`src/rtl/ram_load_sequencer_pkg.sv`:
```
// ram_load_sequencer_pkg
//   Shared definitions for the RAM load/dump sequencer: default bus and
//   address widths, memory depth and the sequencer state encoding.
//   No ports (package).
package ram_load_sequencer_pkg;

  localparam int DEF_DATA_WIDTH = 8;
  localparam int DEF_ADDR_WIDTH = 4;
  localparam int DEPTH          = 1 << DEF_ADDR_WIDTH;

  // 3-bit state encoding; the enum literals double as the ST_* constants.
  typedef enum logic [2:0] {
    ST_IDLE    = 3'd0,
    ST_P_ADDR  = 3'd1,
    ST_P_WRITE = 3'd2,
    ST_D_ADDR  = 3'd3,
    ST_D_READ  = 3'd4,
    ST_D_OUT   = 3'd5,
    ST_DONE    = 3'd6
  } state_t;

  // The sequencer owns the RAM in every state except the two resting ones.
  function automatic logic is_busy(input state_t s);
    return (s != ST_IDLE) && (s != ST_DONE);
  endfunction

endpackage

```
`src/rtl/ram_load_sequencer.sv`:
```
// ram_load_sequencer
//   Owns the shared bus, the MAR load strobe and the RAM strobes.
//   RUN mode (prog_mode=0, not busy): CPU strobes pass straight through.
//   PROGRAM mode: bytes from the load stream are written to RAM at
//   consecutive addresses (MAR load cycle, then RAM write cycle), and a
//   start_dump pulse streams all RAM words out from address 0.
//
//   Handshakes: a stream word transfers on a rising clk edge where both
//   valid and ready are 1. The producer must hold valid and data steady
//   until that edge; ready may be asserted independently of valid.
//   (in_valid/in_ready: load stream in; out_valid/out_ready: dump stream out.)
//
// Ports
//   clk, rst_n                    clock, asynchronous active-low reset
//   prog_mode                     1 = PROGRAM/dump, 0 = RUN
//   cpu_mar_load/ram_enable/ram_write   CPU strobes for RUN passthrough
//   in_valid, in_data, in_ready   load stream
//   start_dump                    one-cycle pulse: dump all words from 0
//   out_valid, out_data, out_ready dump stream
//   bus_in                        current shared-bus value
//   bus_out, bus_drive_en         value/enable this block drives on the bus
//   mar_load, ram_enable, ram_write  strobes to MAR and RAM
//   busy, done                    status
//   state_dbg                     current FSM state, for observation
module ram_load_sequencer
  import ram_load_sequencer_pkg::*;
#(
  parameter int DATA_WIDTH = DEF_DATA_WIDTH,
  parameter int ADDR_WIDTH = DEF_ADDR_WIDTH
) (
  input  logic                  clk,
  input  logic                  rst_n,
  input  logic                  prog_mode,
  input  logic                  cpu_mar_load,
  input  logic                  cpu_ram_enable,
  input  logic                  cpu_ram_write,
  input  logic                  in_valid,
  input  logic [DATA_WIDTH-1:0] in_data,
  output logic                  in_ready,
  input  logic                  start_dump,
  output logic                  out_valid,
  output logic [DATA_WIDTH-1:0] out_data,
  input  logic                  out_ready,
  input  logic [DATA_WIDTH-1:0] bus_in,
  output logic [DATA_WIDTH-1:0] bus_out,
  output logic                  bus_drive_en,
  output logic                  mar_load,
  output logic                  ram_enable,
  output logic                  ram_write,
  output logic                  busy,
  output logic                  done,
  output state_t                state_dbg
);

  localparam int PAD = DATA_WIDTH - ADDR_WIDTH;
  localparam logic [ADDR_WIDTH-1:0] LAST_ADDR = '1;

  state_t                  state;
  logic [ADDR_WIDTH-1:0]   ptr;
  logic [ADDR_WIDTH-1:0]   ptr_inc;
  logic [DATA_WIDTH-1:0]   hold;
  logic [DATA_WIDTH-1:0]   ptr_word;
  logic [DATA_WIDTH-1:0]   inc_word;

  // Registered FSM strobes; set on the transition into the state that owns them.
  logic                    drive_q;
  logic                    mar_q;
  logic                    write_q;
  logic                    renable_q;
  logic [DATA_WIDTH-1:0]   bus_q;

  assign ptr_inc  = ptr + 1'b1;
  assign ptr_word = {{PAD{1'b0}}, ptr};
  assign inc_word = {{PAD{1'b0}}, ptr_inc};

  always_ff @(posedge clk or negedge rst_n) begin
    if (!rst_n) begin
      state     <= ST_IDLE;
      ptr       <= '0;
      hold      <= '0;
      drive_q   <= 1'b0;
      mar_q     <= 1'b0;
      write_q   <= 1'b0;
      renable_q <= 1'b0;
      bus_q     <= '0;
      out_valid <= 1'b0;
      out_data  <= '0;
    end else begin
      drive_q   <= 1'b0;
      mar_q     <= 1'b0;
      write_q   <= 1'b0;
      renable_q <= 1'b0;
      bus_q     <= '0;
      case (state)
        ST_IDLE: begin
          if (prog_mode) begin
            if (start_dump) begin
              // Dump always restarts at address 0 and beats a pending byte.
              ptr     <= '0;
              state   <= ST_D_ADDR;
              drive_q <= 1'b1;
              mar_q   <= 1'b1;
            end else if (in_valid) begin
              hold    <= in_data;
              state   <= ST_P_ADDR;
              drive_q <= 1'b1;
              mar_q   <= 1'b1;
              bus_q   <= ptr_word;
            end
          end
        end
        ST_P_ADDR: begin
          state   <= ST_P_WRITE;
          drive_q <= 1'b1;
          write_q <= 1'b1;
          bus_q   <= hold;
        end
        ST_P_WRITE: begin
          ptr   <= ptr_inc;
          state <= (ptr == LAST_ADDR) ? ST_DONE : ST_IDLE;
        end
        ST_D_ADDR: begin
          state     <= ST_D_READ;
          renable_q <= 1'b1;
        end
        ST_D_READ: begin
          // RAM is driving the bus this cycle.
          out_data  <= bus_in;
          out_valid <= 1'b1;
          state     <= ST_D_OUT;
        end
        ST_D_OUT: begin
          if (out_ready) begin
            out_valid <= 1'b0;
            ptr       <= ptr_inc;
            if (ptr == LAST_ADDR) begin
              state <= ST_DONE;
            end else begin
              state   <= ST_D_ADDR;
              drive_q <= 1'b1;
              mar_q   <= 1'b1;
              bus_q   <= inc_word;
            end
          end
        end
        ST_DONE: begin
          if (prog_mode && start_dump) begin
            ptr     <= '0;
            state   <= ST_D_ADDR;
            drive_q <= 1'b1;
            mar_q   <= 1'b1;
          end else if (!prog_mode || in_valid) begin
            ptr   <= '0;
            state <= ST_IDLE;
          end
        end
        default: state <= ST_IDLE;
      endcase
    end
  end

  assign busy      = is_busy(state);
  assign done      = (state == ST_DONE);
  assign state_dbg = state;

  // Strobe arbitration: FSM strobes while busy or in PROGRAM mode, CPU
  // passthrough otherwise. Everything is forced low while reset is held so
  // no strobe survives an abort.
  always_comb begin
    mar_load     = 1'b0;
    ram_enable   = 1'b0;
    ram_write    = 1'b0;
    bus_drive_en = 1'b0;
    bus_out      = '0;
    in_ready     = 1'b0;
    if (rst_n) begin
      bus_drive_en = drive_q;
      bus_out      = bus_q;
      mar_load     = mar_q;
      ram_write    = write_q;
      ram_enable   = renable_q;
      if (!busy && !prog_mode) begin
        mar_load   = cpu_mar_load;
        ram_enable = cpu_ram_enable;
        ram_write  = cpu_ram_write;
      end
      in_ready = (state == ST_IDLE) && prog_mode && !start_dump;
    end
  end

endmodule

```
`config.mk`:
```
export PLATFORM = ihp-sg13g2
export DESIGN_NAME = ram_load_sequencer
export DESIGN_NICKNAME = d
export VERILOG_FILES = /design/src/rtl/ram_load_sequencer_pkg.sv /design/src/rtl/ram_load_sequencer.sv
export SDC_FILE = /design/constraint.sdc
export NUM_CORES = 1
export LEC_CHECK = 0
export BUFFER_PORTS_ARGS = -buffer_cell sg13g2_buf_2
export CAP_MARGIN = 15
export CORE_UTILIZATION = 50
export CTS_BUF_LIST = sg13g2_buf_8
export CTS_CLUSTER_DIAMETER = 150
export CTS_CLUSTER_SIZE = 5
export DETAILED_ROUTE_END_ITERATION = 6
export PLACE_DENSITY = 0.78
export SLEW_MARGIN = 30
export SYNTH_ARGS = -nofsm -noshare
export SYNTH_HDL_FRONTEND = slang
export SYNTH_SLANG_ARGS = --single-unit
```
`constraint.sdc`:
```
create_clock -name clk -period 1.1 [get_ports clk]
set_input_delay 0.11 -clock clk [delete_from_list [all_inputs] [get_ports clk]]
set_output_delay 0.11 -clock clk [all_outputs]
set_load 0.03 [all_outputs]
```
==> results of run 1 <==
path summary, 6_finish.rpt:
check / to / slack [ns] / cells past startpoint
worst max-delay path: mar_load / -0.08 / 6
worst min-delay path: hold[4]$_DFFE_PN0P_ / 0.13 / 2
worst max register to register: ptr[3]$_DFFE_PN0P_ / -0.02 / 9
worst min register to register: bus_q[5]$_DFF_PN0_ / 0.27 / 1
max in group asynchronous: hold[0]$_DFFE_PN0P_ / 0.54 / 3
min in group asynchronous: write_q$_DFF_PN0_ / 0.17 / 1
worst register-to-register path: stages, from the launching register on:
cell and delay, ns:
sg13g2_dfrbpq_2 0.18, sg13g2_buf_1 0.08, sg13g2_buf_8 0.08, sg13g2_buf_8 0.07, sg13g2_or2_1 0.13, sg13g2_nor3_2 0.11
sg13g2_a221oi_1 0.06, sg13g2_buf_2 0.12, sg13g2_o21ai_1 0.05, sg13g2_a21o_1 0.12
flip-flops by register name, summed over array words and instances (netlist names):
| signal | count |
|---|---|
| ptr | 4 |
| mar_q | 1 |
| out_data | 8 |
| out_valid | 1 |
| bus_q | 8 |
| drive_q | 1 |
| renable_q | 1 |
| write_q | 1 |
| hold | 8 |
| state_dbg | 3 |
what timing repair did:
action	4_1_cts	5_1_grt
setup buffers	3	3
endpoints found under the setup margin	3	20
pin swaps	1	9
gates resized for setup	7	16
through the flow:
step	instance area, um^2	util
floorplan	3200	-
finish	4180	0.698
CTS	4050	0.677
global route	4180	0.698
global placement	3760	0.628
detailed placement	3760	0.628
per-layer routing:
metal	up-vias	share of wire
Metal5	-	0
Metal4	0	0.015
Metal3	27	0.46
Metal2	640	0.52
Metal1	782	-
synthesized netlist by cell type, drive strengths merged:
cell type   n
a21o        4
a21oi       3
a221oi      4
a22oi       5
and2       26
and3        4
buf         8
dfrbpq     36
inv         5
mux2       19
nand2       7
nand2b      2
nand3       5
nor2        9
nor2b       6
nor3        6
o21ai      17
or2         2
or3         1
cell families (layout without fill, tap and decap cells):
kind of cell,count (synthesis),count (layout)
buffers and inverters,13,98
AOI/OAI and AO/OA,33,33
muxes,19,19
DFF,36,36
and+or+nand+nor,68,68
where the power goes:
group | internal, mW | switching, mW
clock | 0.610 | 0.354
combinational | 0.886 | 0.958
sequential | 2.54 | 0.179
total | 4.03 | 1.49
cell type report:
class,count,area [um^2]
inverter,5,29.0
multi-input combinational,120,1320
clock inverter,4,21.8
timing repair buffer,80,820
sequential,36,1770
fill,277,1810
clock buffer,9,212
==> flow_summary.json, run 1 <==
{
  "number_of_well_taps": 0,
  "syn-instance-count": 169,
  "cts_made_buffers": 9,
  "cts-root-to-sink-buffers": 2,
  "metal3RoutedLength_mm": 2.83,
  "cts-root-buf": "sg13g2_buf_8",
  "via_count": 1449,
  "place_ws_ns": 0.0416,
  "finalSetupTns_ns": -0.301,
  "clkSlewWorstSetupHoldPaths_ns": 0.03,
  "grt_overflow": 0,
  "ant_nets": 0,
  "fin_worst_hold_slack_ns": 0.131,
  "finalHoldViolCount": 0,
  "final.period_utilization": 1.07,
  "tritoncts": "done",
  "critPathLaunchType": "flop",
  "grt_first_pass_wirelength_mm": 9.40,
  "finalWeightedCongestion": 0.496,
  "fp.dieW_um": 115,
  "num_rows": 20,
  "synth_cell_type_count": 24,
  "unrepaired_setup_endpoints_after_global_routing": "true",
  "timing.final.ws_setup_ns": -0.0816,
  "n_antenna_cell": 0,
  "synth_area_um2": 3170,
  "grtUsagemetal3": 0.108,
  "mostFrequentLayoutCells": "sg13g2_buf_2 (53), sg13g2_dfrbpq_1 (33), sg13g2_and2_1 (25)",
  "layout.nets": 277,
  "route.detailed.vias_per_inst": 5.70,
  "number_of_antenna_violations_at_the_first_check_in_global_routing": 0,
  "violated_checks": "setup timing",
  "clk_latency_ns": 0.17,
  "syn-mean-instance-area_um2": 18.8,
  "synth_mux_area_frac": 0.109,
  "syn_to_layout_area_delta_pct": 31.8,
  "first_global_vias": 1528,
  "max_stage_delay_ns": 0.18,
  "fmaxAchievable_mhz": 846,
  "synth_top_area_frac": 0.556,
  "grt_util_metal4": 0,
  "irDropWorstVdd_uv": 11800,
  "layoutNonFillerInstCount": 254,
  "crit_family": "simple AND/OR/NAND/NOR gates",
  "drt_iter0_drc": 114,
  "fp.coreArea_um2": 5990,
  "yosys.area_share.xor_xnor": 0,
  "synth-simple-area-share": 0.192,
  "cp.required_ns": 0.99,
  "synth-compound-area-share": 0.109,
  "mostFrequentLayoutCell": "sg13g2_buf_2",
  "synth_comb_area_leader": "simple AND/OR/NAND/NOR gates",
  "setup.worst_path.start": "state_dbg[1]$_DFFE_PN0P_",
  "sink_count": 36,
  "grt.metal2_usage": 0.162,
  "gr-usage-all-layers": 0.0659,
  "crit_buf_inv": 1,
  "hold_path_startpoint": "in_data[4]",
  "yosys_warnings": 1,
  "final-setup-viol-count": 6,
  "post-dp-hpwl_mm": 4.75,
  "drive_gt1_frac": 0.335,
  "run_status": "finished, violations left",
  "worstPathCellList": "nor2b_1, or3_2, nor2_2, mux2_1, and2_2, buf_8",
  "max_cap_viol_count": 0,
  "worstSetupEndpointType": "primary output",
  "crit_type": "flop to primary output",
  "timing.hold.worst.class": "primary input to flop",
  "syn_nets": 194,
  "timing.slew.headroom": 0.921,
  "worst-path-max-fanout": 3,
  "die_area_um2": 13100,
  "wl_metal4_um": 92,
  "final_max_slew_viol_count": 0,
  "total_detailed_routing_wirelength_mm": 6.11,
  "busiest_layer_in_global_routing": "Metal2",
  "tightestPinTransition_ns": 0.197,
  "postSynthRegisterBits": 36,
  "fanout_violations": 0,
  "drt-wirelength-per-cell_um": 24.1,
  "period_minus_slack_ns": 1.18,
  "worst-endpoint-arrival_ns": 1.07,
  "depth_of_the_cts_h_tree": 3,
  "synth.area.top_cells": "sg13g2_dfrbpq_1 (56%), sg13g2_mux2_1 (11%), sg13g2_and2_1 (7.4%)",
  "cts_hold_fix_bufs": 0,
  "number_of_cells_after_detailed_placement": 235,
  "die_h_um": 115,
  "wl_metal2_mm": 3.19,
  "initial_core_util": 0.529,
  "yosysSeqAreaShare": 0.556,
  "reg_to_reg_critical_path_startpoint": "state_dbg[1]$_DFFE_PN0P_",
  "drcViolationCount": 0,
  "leakagePower_nw": 146,
  "yosys.area.top_type": "sg13g2_dfrbpq_1",
  "fin_skew_ns": 0.00465,
  "pwr_density_cell_nw_per_um2": 1320,
  "grt_max_degree": 9,
  "place.port_buffers": 51,
  "worst_path_cell_with_the_longest_stage_delay": "sg13g2_dfrbpq_2",
  "power_mw": 5.53,
  "detailedRoute.firstPassIterationCount": 4,
  "boundaryPins": 52
}
Power figures use the tool's default switching activity.
==> run 2: changes to the inputs <==
--- a/config.mk
+++ b/config.mk
@@ -5,7 +5,7 @@
 export SDC_FILE = /design/constraint.sdc
 export NUM_CORES = 1
 export LEC_CHECK = 0
-export BUFFER_PORTS_ARGS = -buffer_cell sg13g2_buf_2
+export BUFFER_PORTS_ARGS = -buffer_cell sg13g2_buf_1
 export CAP_MARGIN = 15
 export CORE_UTILIZATION = 50
 export CTS_BUF_LIST = sg13g2_buf_8
==> run 2 against run 1 <==
Against the previous run:
- the run still ends with setup timing unresolved
- first-iteration DRC count fell by 31%
- clock-buffer cell count did not move
- clock skew fell by 0.0016 ns
- worst setup slack got worse by 0.026 ns
- highest routed layer unchanged
==> flow_summary.json, run 2 (same netlist as run 1, synthesis figures left out) <==
{
  "number_of_antenna_violations_at_the_first_check_in_global_routing": 0,
  "post-dp-hpwl_mm": 4.81,
  "number_of_cells_after_detailed_placement": 237,
  "fanout_violations": 0,
  "ant_nets": 0,
  "grt_first_pass_wirelength_mm": 9.51,
  "num_rows": 20,
  "n_antenna_cell": 0,
  "gr-usage-all-layers": 0.0690,
  "grt_util_metal4": 0,
  "finalWeightedCongestion": 0.490,
  "drive_gt1_frac": 0.133,
  "final_max_slew_viol_count": 0,
  "layout.nets": 279,
  "fin_skew_ns": 0.00309,
  "mostFrequentLayoutCells": "sg13g2_buf_1 (67), sg13g2_dfrbpq_1 (33), sg13g2_and2_1 (26)",
  "total_detailed_routing_wirelength_mm": 6.27,
  "worstPathCellList": "nor2b_1, or3_2, nor2_2, mux2_1, and2_1, buf_4",
  "violated_checks": "setup timing",
  "drt_iter0_drc": 79,
  "drcViolationCount": 0,
  "busiest_layer_in_global_routing": "Metal2",
  "critPathLaunchType": "flop",
  "max_cap_viol_count": 0,
  "cp.required_ns": 0.99,
  "clkSlewWorstSetupHoldPaths_ns": 0.03,
  "via_count": 1490,
  "cts-root-to-sink-buffers": 2,
  "syn_to_layout_area_delta_pct": 27.3,
  "die_area_um2": 13100,
  "fp.dieW_um": 115,
  "detailedRoute.firstPassIterationCount": 4,
  "worst_path_cell_with_the_longest_stage_delay": "sg13g2_mux2_1",
  "reg_to_reg_critical_path_startpoint": "state_dbg[1]$_DFFE_PN0P_",
  "depth_of_the_cts_h_tree": 3,
  "register_area_um2": 1770,
  "worstSetupEndpointType": "primary output",
  "grt_overflow": 0,
  "mostFrequentLayoutCell": "sg13g2_buf_1",
  "grt.metal2_usage": 0.179,
  "leakagePower_nw": 146,
  "route.detailed.vias_per_inst": 5.82,
  "place.port_buffers": 51,
  "cts_made_buffers": 9,
  "number_of_well_taps": 0,
  "hold_path_startpoint": "in_data[4]",
  "max_stage_delay_ns": 0.19,
  "cts-root-buf": "sg13g2_buf_8",
  "final_core_util": 0.674,
  "crit_type": "flop to primary output",
  "crit_buf_inv": 1,
  "drt-wirelength-per-cell_um": 24.5,
  "first_global_vias": 1498,
  "timing.hold.worst.class": "primary input to flop",
  "tritoncts": "done",
  "sink_count": 36,
  "fmaxAchievable_mhz": 828,
  "final-setup-viol-count": 3,
  "multi_input_comb_area_um2": 1320,
  "initial_core_util": 0.529,
  "grt_max_degree": 9,
  "crit_family": "simple AND/OR/NAND/NOR gates",
  "worst-path-max-fanout": 3,
  "die_h_um": 115,
  "run_status": "finished, violations left",
  "timing.final.ws_setup_ns": -0.108,
  "final.period_utilization": 1.10,
  "timing.slew.headroom": 0.921,
  "setup.worst_path.start": "state_dbg[1]$_DFFE_PN0P_",
  "irDropWorstVdd_uv": 9760,
  "finalHoldViolCount": 0,
  "layoutNonFillerInstCount": 256,
  "period_minus_slack_ns": 1.21,
  "nFillCells": 302,
  "pwr_density_cell_nw_per_um2": 1330,
  "finalSetupTns_ns": -0.304,
  "clk_latency_ns": 0.17,
  "grtUsagemetal3": 0.106,
  "tightestPinTransition_ns": 0.198,
  "worst-endpoint-arrival_ns": 1.10,
  "largestRegisters": "bus_q x8, hold x8, out_data x8",
  "unrepaired_setup_endpoints_after_global_routing": "true",
  "fp.coreArea_um2": 5990,
  "boundaryPins": 52
}
run 2: changes by cell type in the layout (fill, tap and decap cells not counted), sizes merged:
cell,change
buf,+2
run 2: metal layers:
layer   share of wire  routed length, um
Metal5              0                  0
Metal4          0.032                201
Metal3           0.45               2820
Metal2           0.52               3250
run 2: stage by stage:
stage | power, mW | hold WS [ns] | instance area, um^2 | worst slack (ns)
2_1_floorplan | 3.86 | 0.207 | 3200 | -0.00821
3_3_place_gp | 4.29 | 0.263 | 3710 | 0.0452
3_5_place_dp | 4.32 | 0.266 | 3710 | 0.00775
4_1_cts | 5.34 | 0.124 | 3980 | -0.122
5_1_grt | 5.63 | 0.121 | 4040 | -0.167
6_report | 5.38 | 0.129 | 4040 | -0.108
run 2: report_power, final:
part	switching [mW]	internal (mW)	total, mW
Clock	0.355	0.610	0.965
Combinational	0.964	0.735	1.70
Sequential	0.174	2.54	2.71
Total	1.49	3.88	5.38
run 2: repair_timing:
action / CTS / global route
hold buffers: 0 / 0
setup buffers: 2 / 4
setup endpoints to repair: 3 / 22
pin swaps: 1 / 2
resized for setup: 6 / 7
run 2: final cells by class:
class / count / area share
Multi-Input combinational cell: 120 / 0.326
Clock inverter: 4 / 0.00540
Inverter: 5 / 0.00719
Timing Repair Buffer: 82 / 0.170
Sequential cell: 36 / 0.438
Clock buffer: 9 / 0.0526
run 2: final timing paths:
kind,end,slack [ns],depth (start not counted)
max,ram_write,-0.11,6
min,hold[4]$_DFFE_PN0P_,0.13,2
max reg2reg,ptr[3]$_DFFE_PN0P_,0,7
min reg2reg,bus_q[5]$_DFF_PN0_,0.27,1
max in group asynchronous,bus_q[6]$_DFF_PN0_,0.58,4
min in group asynchronous,out_valid$_DFFE_PN0P_,0.24,2
==> run 3: changes to the inputs <==
--- a/config.mk
+++ b/config.mk
@@ -5,6 +5,7 @@
 export SDC_FILE = /design/constraint.sdc
 export NUM_CORES = 1
 export LEC_CHECK = 0
+export ABC_AREA = 1
 export BUFFER_PORTS_ARGS = -buffer_cell sg13g2_buf_1
 export CAP_MARGIN = 15
 export CORE_UTILIZATION = 50
==> run 3 against run 2 <==
Against the previous run:
- the run now ends clean
- combinational power about the same
- total power up 1.2%
- first-iteration DRC count up 100%
- sequential share of layout area down 0.29 points
- via count up 4.9%
- worst hold slack worse by 0.021 ns
- critical path type unchanged
==> flow_summary.json, run 3 <==
{
  "run_status": "complete, no violations",
  "fp.coreArea_um2": 5990,
  "syn-mean-instance-area_um2": 15.7,
  "cts-root-to-sink-buffers": 2,
  "ant_nets": 0,
  "total_detailed_routing_wirelength_mm": 6.16,
  "unrepaired_setup_endpoints_after_global_routing": "true",
  "most_common_flop_cell_mapped_by_yosys": "sg13g2_dfrbpq_1",
  "mostFrequentLayoutCells": "sg13g2_buf_1 (71), sg13g2_nand2_1 (47), sg13g2_inv_1 (36)",
  "syn_nets": 228,
  "leakagePower_nw": 143,
  "via_count": 1563,
  "reg_to_reg_critical_path_startpoint": "state_dbg[0]$_DFFE_PN0P_",
  "worstReg2RegEnd": "hold[4]$_DFFE_PN0P_",
  "number_of_cells_after_detailed_placement": 267,
  "finalWeightedCongestion": 0.468,
  "layoutNonFillerInstCount": 293,
  "syn-instance-count": 203,
  "post-dp-hpwl_mm": 4.71,
  "number_of_antenna_violations_at_the_first_check_in_global_routing": 0,
  "hold_path_startpoint": "in_data[5]",
  "grt_max_degree": 9,
  "gr-usage-all-layers": 0.0682,
  "drt_iter0_drc": 158,
  "first_global_vias": 1587,
  "sink_count": 36,
  "grt_overflow": 0,
  "yosys.area.top_type": "sg13g2_dfrbpq_1",
  "r2r_slack_ns": 0.08,
  "fmaxAchievable_mhz": 927,
  "n_antenna_cell": 0,
  "final-setup-viol-count": 0,
  "worst-r2r-cell-count": 6,
  "drcViolationCount": 0,
  "tightestPinTransition_ns": 0.233,
  "mostFrequentLayoutCell": "sg13g2_buf_1",
  "fanout_violations": 0,
  "pwr_density_cell_nw_per_um2": 1340,
  "synth.area.top_cells": "sg13g2_dfrbpq_1 (56%), sg13g2_nand2_1 (11%), sg13g2_inv_1 (5.3%)",
  "num_rows": 20,
  "drt-wirelength-per-cell_um": 21.0,
  "critPathLaunchType": "flop",
  "period_minus_slack_ns": 1.08,
  "drive_gt1_frac": 0.140,
  "final.period_utilization": 0.981,
  "nFillCells": 300,
  "layout.nets": 313,
  "initial_core_util": 0.531,
  "syn_to_layout_area_delta_pct": 27.9,
  "cp.required_ns": 0.99,
  "timing.slew.headroom": 0.907,
  "finalHoldViolCount": 0,
  "place.port_buffers": 51,
  "worst-path-max-fanout": 5,
  "whs_path_depth": 3,
  "tritoncts": "done",
  "yosysSeqAreaShare": 0.555,
  "final_max_slew_viol_count": 0,
  "die_h_um": 115,
  "synth_area_um2": 3180,
  "worstSetupEndpointType": "primary output",
  "clk_latency_ns": 0.17,
  "worst-endpoint-arrival_ns": 0.97,
  "max_cap_viol_count": 0,
  "detailedRoute.firstPassIterationCount": 4,
  "yosys_warnings": 1,
  "clkSlewWorstSetupHoldPaths_ns": 0.03,
  "fp.dieW_um": 115,
  "synth_top_area_frac": 0.555,
  "depth_of_the_cts_h_tree": 3,
  "hold-path-endpoint": "hold[5]$_DFFE_PN0P_",
  "grt_first_pass_wirelength_mm": 9.57,
  "fin_skew_ns": 0.00246,
  "fin_worst_hold_slack_ns": 0.108,
  "die_area_um2": 13200,
  "synth_most_common_cell": "sg13g2_nand2_1",
  "number_of_well_taps": 0,
  "irDropWorstVdd_uv": 6010,
  "crit_type": "flop to primary output",
  "postSynthRegisterBits": 36,
  "cts-root-buf": "sg13g2_buf_8",
  "largestRegisters": "bus_q x8, hold x8, out_data x8",
  "synth_cell_type_count": 20,
  "boundaryPins": 52,
  "cts_made_buffers": 9,
  "timing.hold.worst.class": "primary input to flop",
  "route.detailed.vias_per_inst": 5.33,
  "synth_commonest_cells": "sg13g2_nand2_1 (48), sg13g2_dfrbpq_1 (36), sg13g2_inv_1 (31)"
}
## run 3: cell types whose count changed after synthesis, sizes merged, moves of 5 or more
cell   change
and2      -26
inv       +27
nor2      +15
buf        -5
nand3      +8
mux2      -11
nand2     +44
## run 3: cell families after synthesis
family,after synthesis,synth area share
AO/OA/AOI/OAI,21,0.0628
buffers and inverters,35,0.0685
multiplexers,8,0.0457
flip-flops,36,0.555
XOR/XNOR,2,0.00914
AND/OR/NAND/NOR,101,0.259
## run 3: report_power, final
part / internal [mW] / total, mW / switching, mW
sequential: 2.53 / 2.72 / 0.196
clock: 0.619 / 0.985 / 0.366
combinational: 0.662 / 1.73 / 1.07
## run 3: worst max path at each step
stage,depth (start not counted),startpoint,slack [ns],to
after floorplan,7,state_dbg[0]$_DFFE_PN0P_,-0.01,mar_load
after global placement,8,state_dbg[1]$_DFFE_PN0P_,0.08,ptr[0]$_DFFE_PN0P_
after detailed placement,9,state_dbg[0]$_DFFE_PN0P_,0.06,mar_load
after CTS,8,state_dbg[0]$_DFFE_PN0P_,-0.007,mar_load
after global routing,8,state_dbg[0]$_DFFE_PN0P_,-0.07,ram_enable
final,8,state_dbg[0]$_DFFE_PN0P_,0.02,ram_enable
## run 3: timing repair
action,CTS,global route
resized for setup,11,4
pin swaps,6,2
setup buffers,4,6
endpoints found under the setup margin,3,16
hold buffers,0,0
## run 3: final cells by class
type	count	area, um^2	area share
flip-flops and latches	36	1770	0.435
clock buffers	9	212	0.0523
clock inverters	7	38.1	0.00938
multi-input cells	132	1240	0.306
repair buffers	77	613	0.151
inverters	32	187	0.0460
## run 3: layer usage
layer   routed length [um]  vias up  GRT usage
Metal5                   0        -          0
Metal4                 159        0    0.00258
Metal3                2630       37      0.101
Metal2                3370      681      0.179
Metal1                   -      845          -
## run 3: critical path, cell delays in order, from the launching register on
cell             delay (ns)
sg13g2_dfrbpq_2        0.22
sg13g2_inv_4           0.04
sg13g2_nand2_2         0.05
sg13g2_nor2_2          0.07
sg13g2_nor2_2          0.05
sg13g2_nor2_2          0.10
sg13g2_nor2_1          0.07
sg13g2_nor3_2          0.10
sg13g2_buf_8           0.11
## run 3: stage by stage
step	TNS, ns	setup WS (ns)	cell area [um^2]	util	total power [mW]
after detailed placement	0	0.0600	3660	0.612	4.29
final	0	0.0209	4060	0.678	5.44
after CTS	-0.00714	-0.00714	4010	0.669	5.38
after global routing	-0.214	-0.0677	4060	0.678	5.74
after global placement	0	0.0830	3660	0.612	4.26
after floorplan	-0.0299	-0.00997	3210	-	3.82
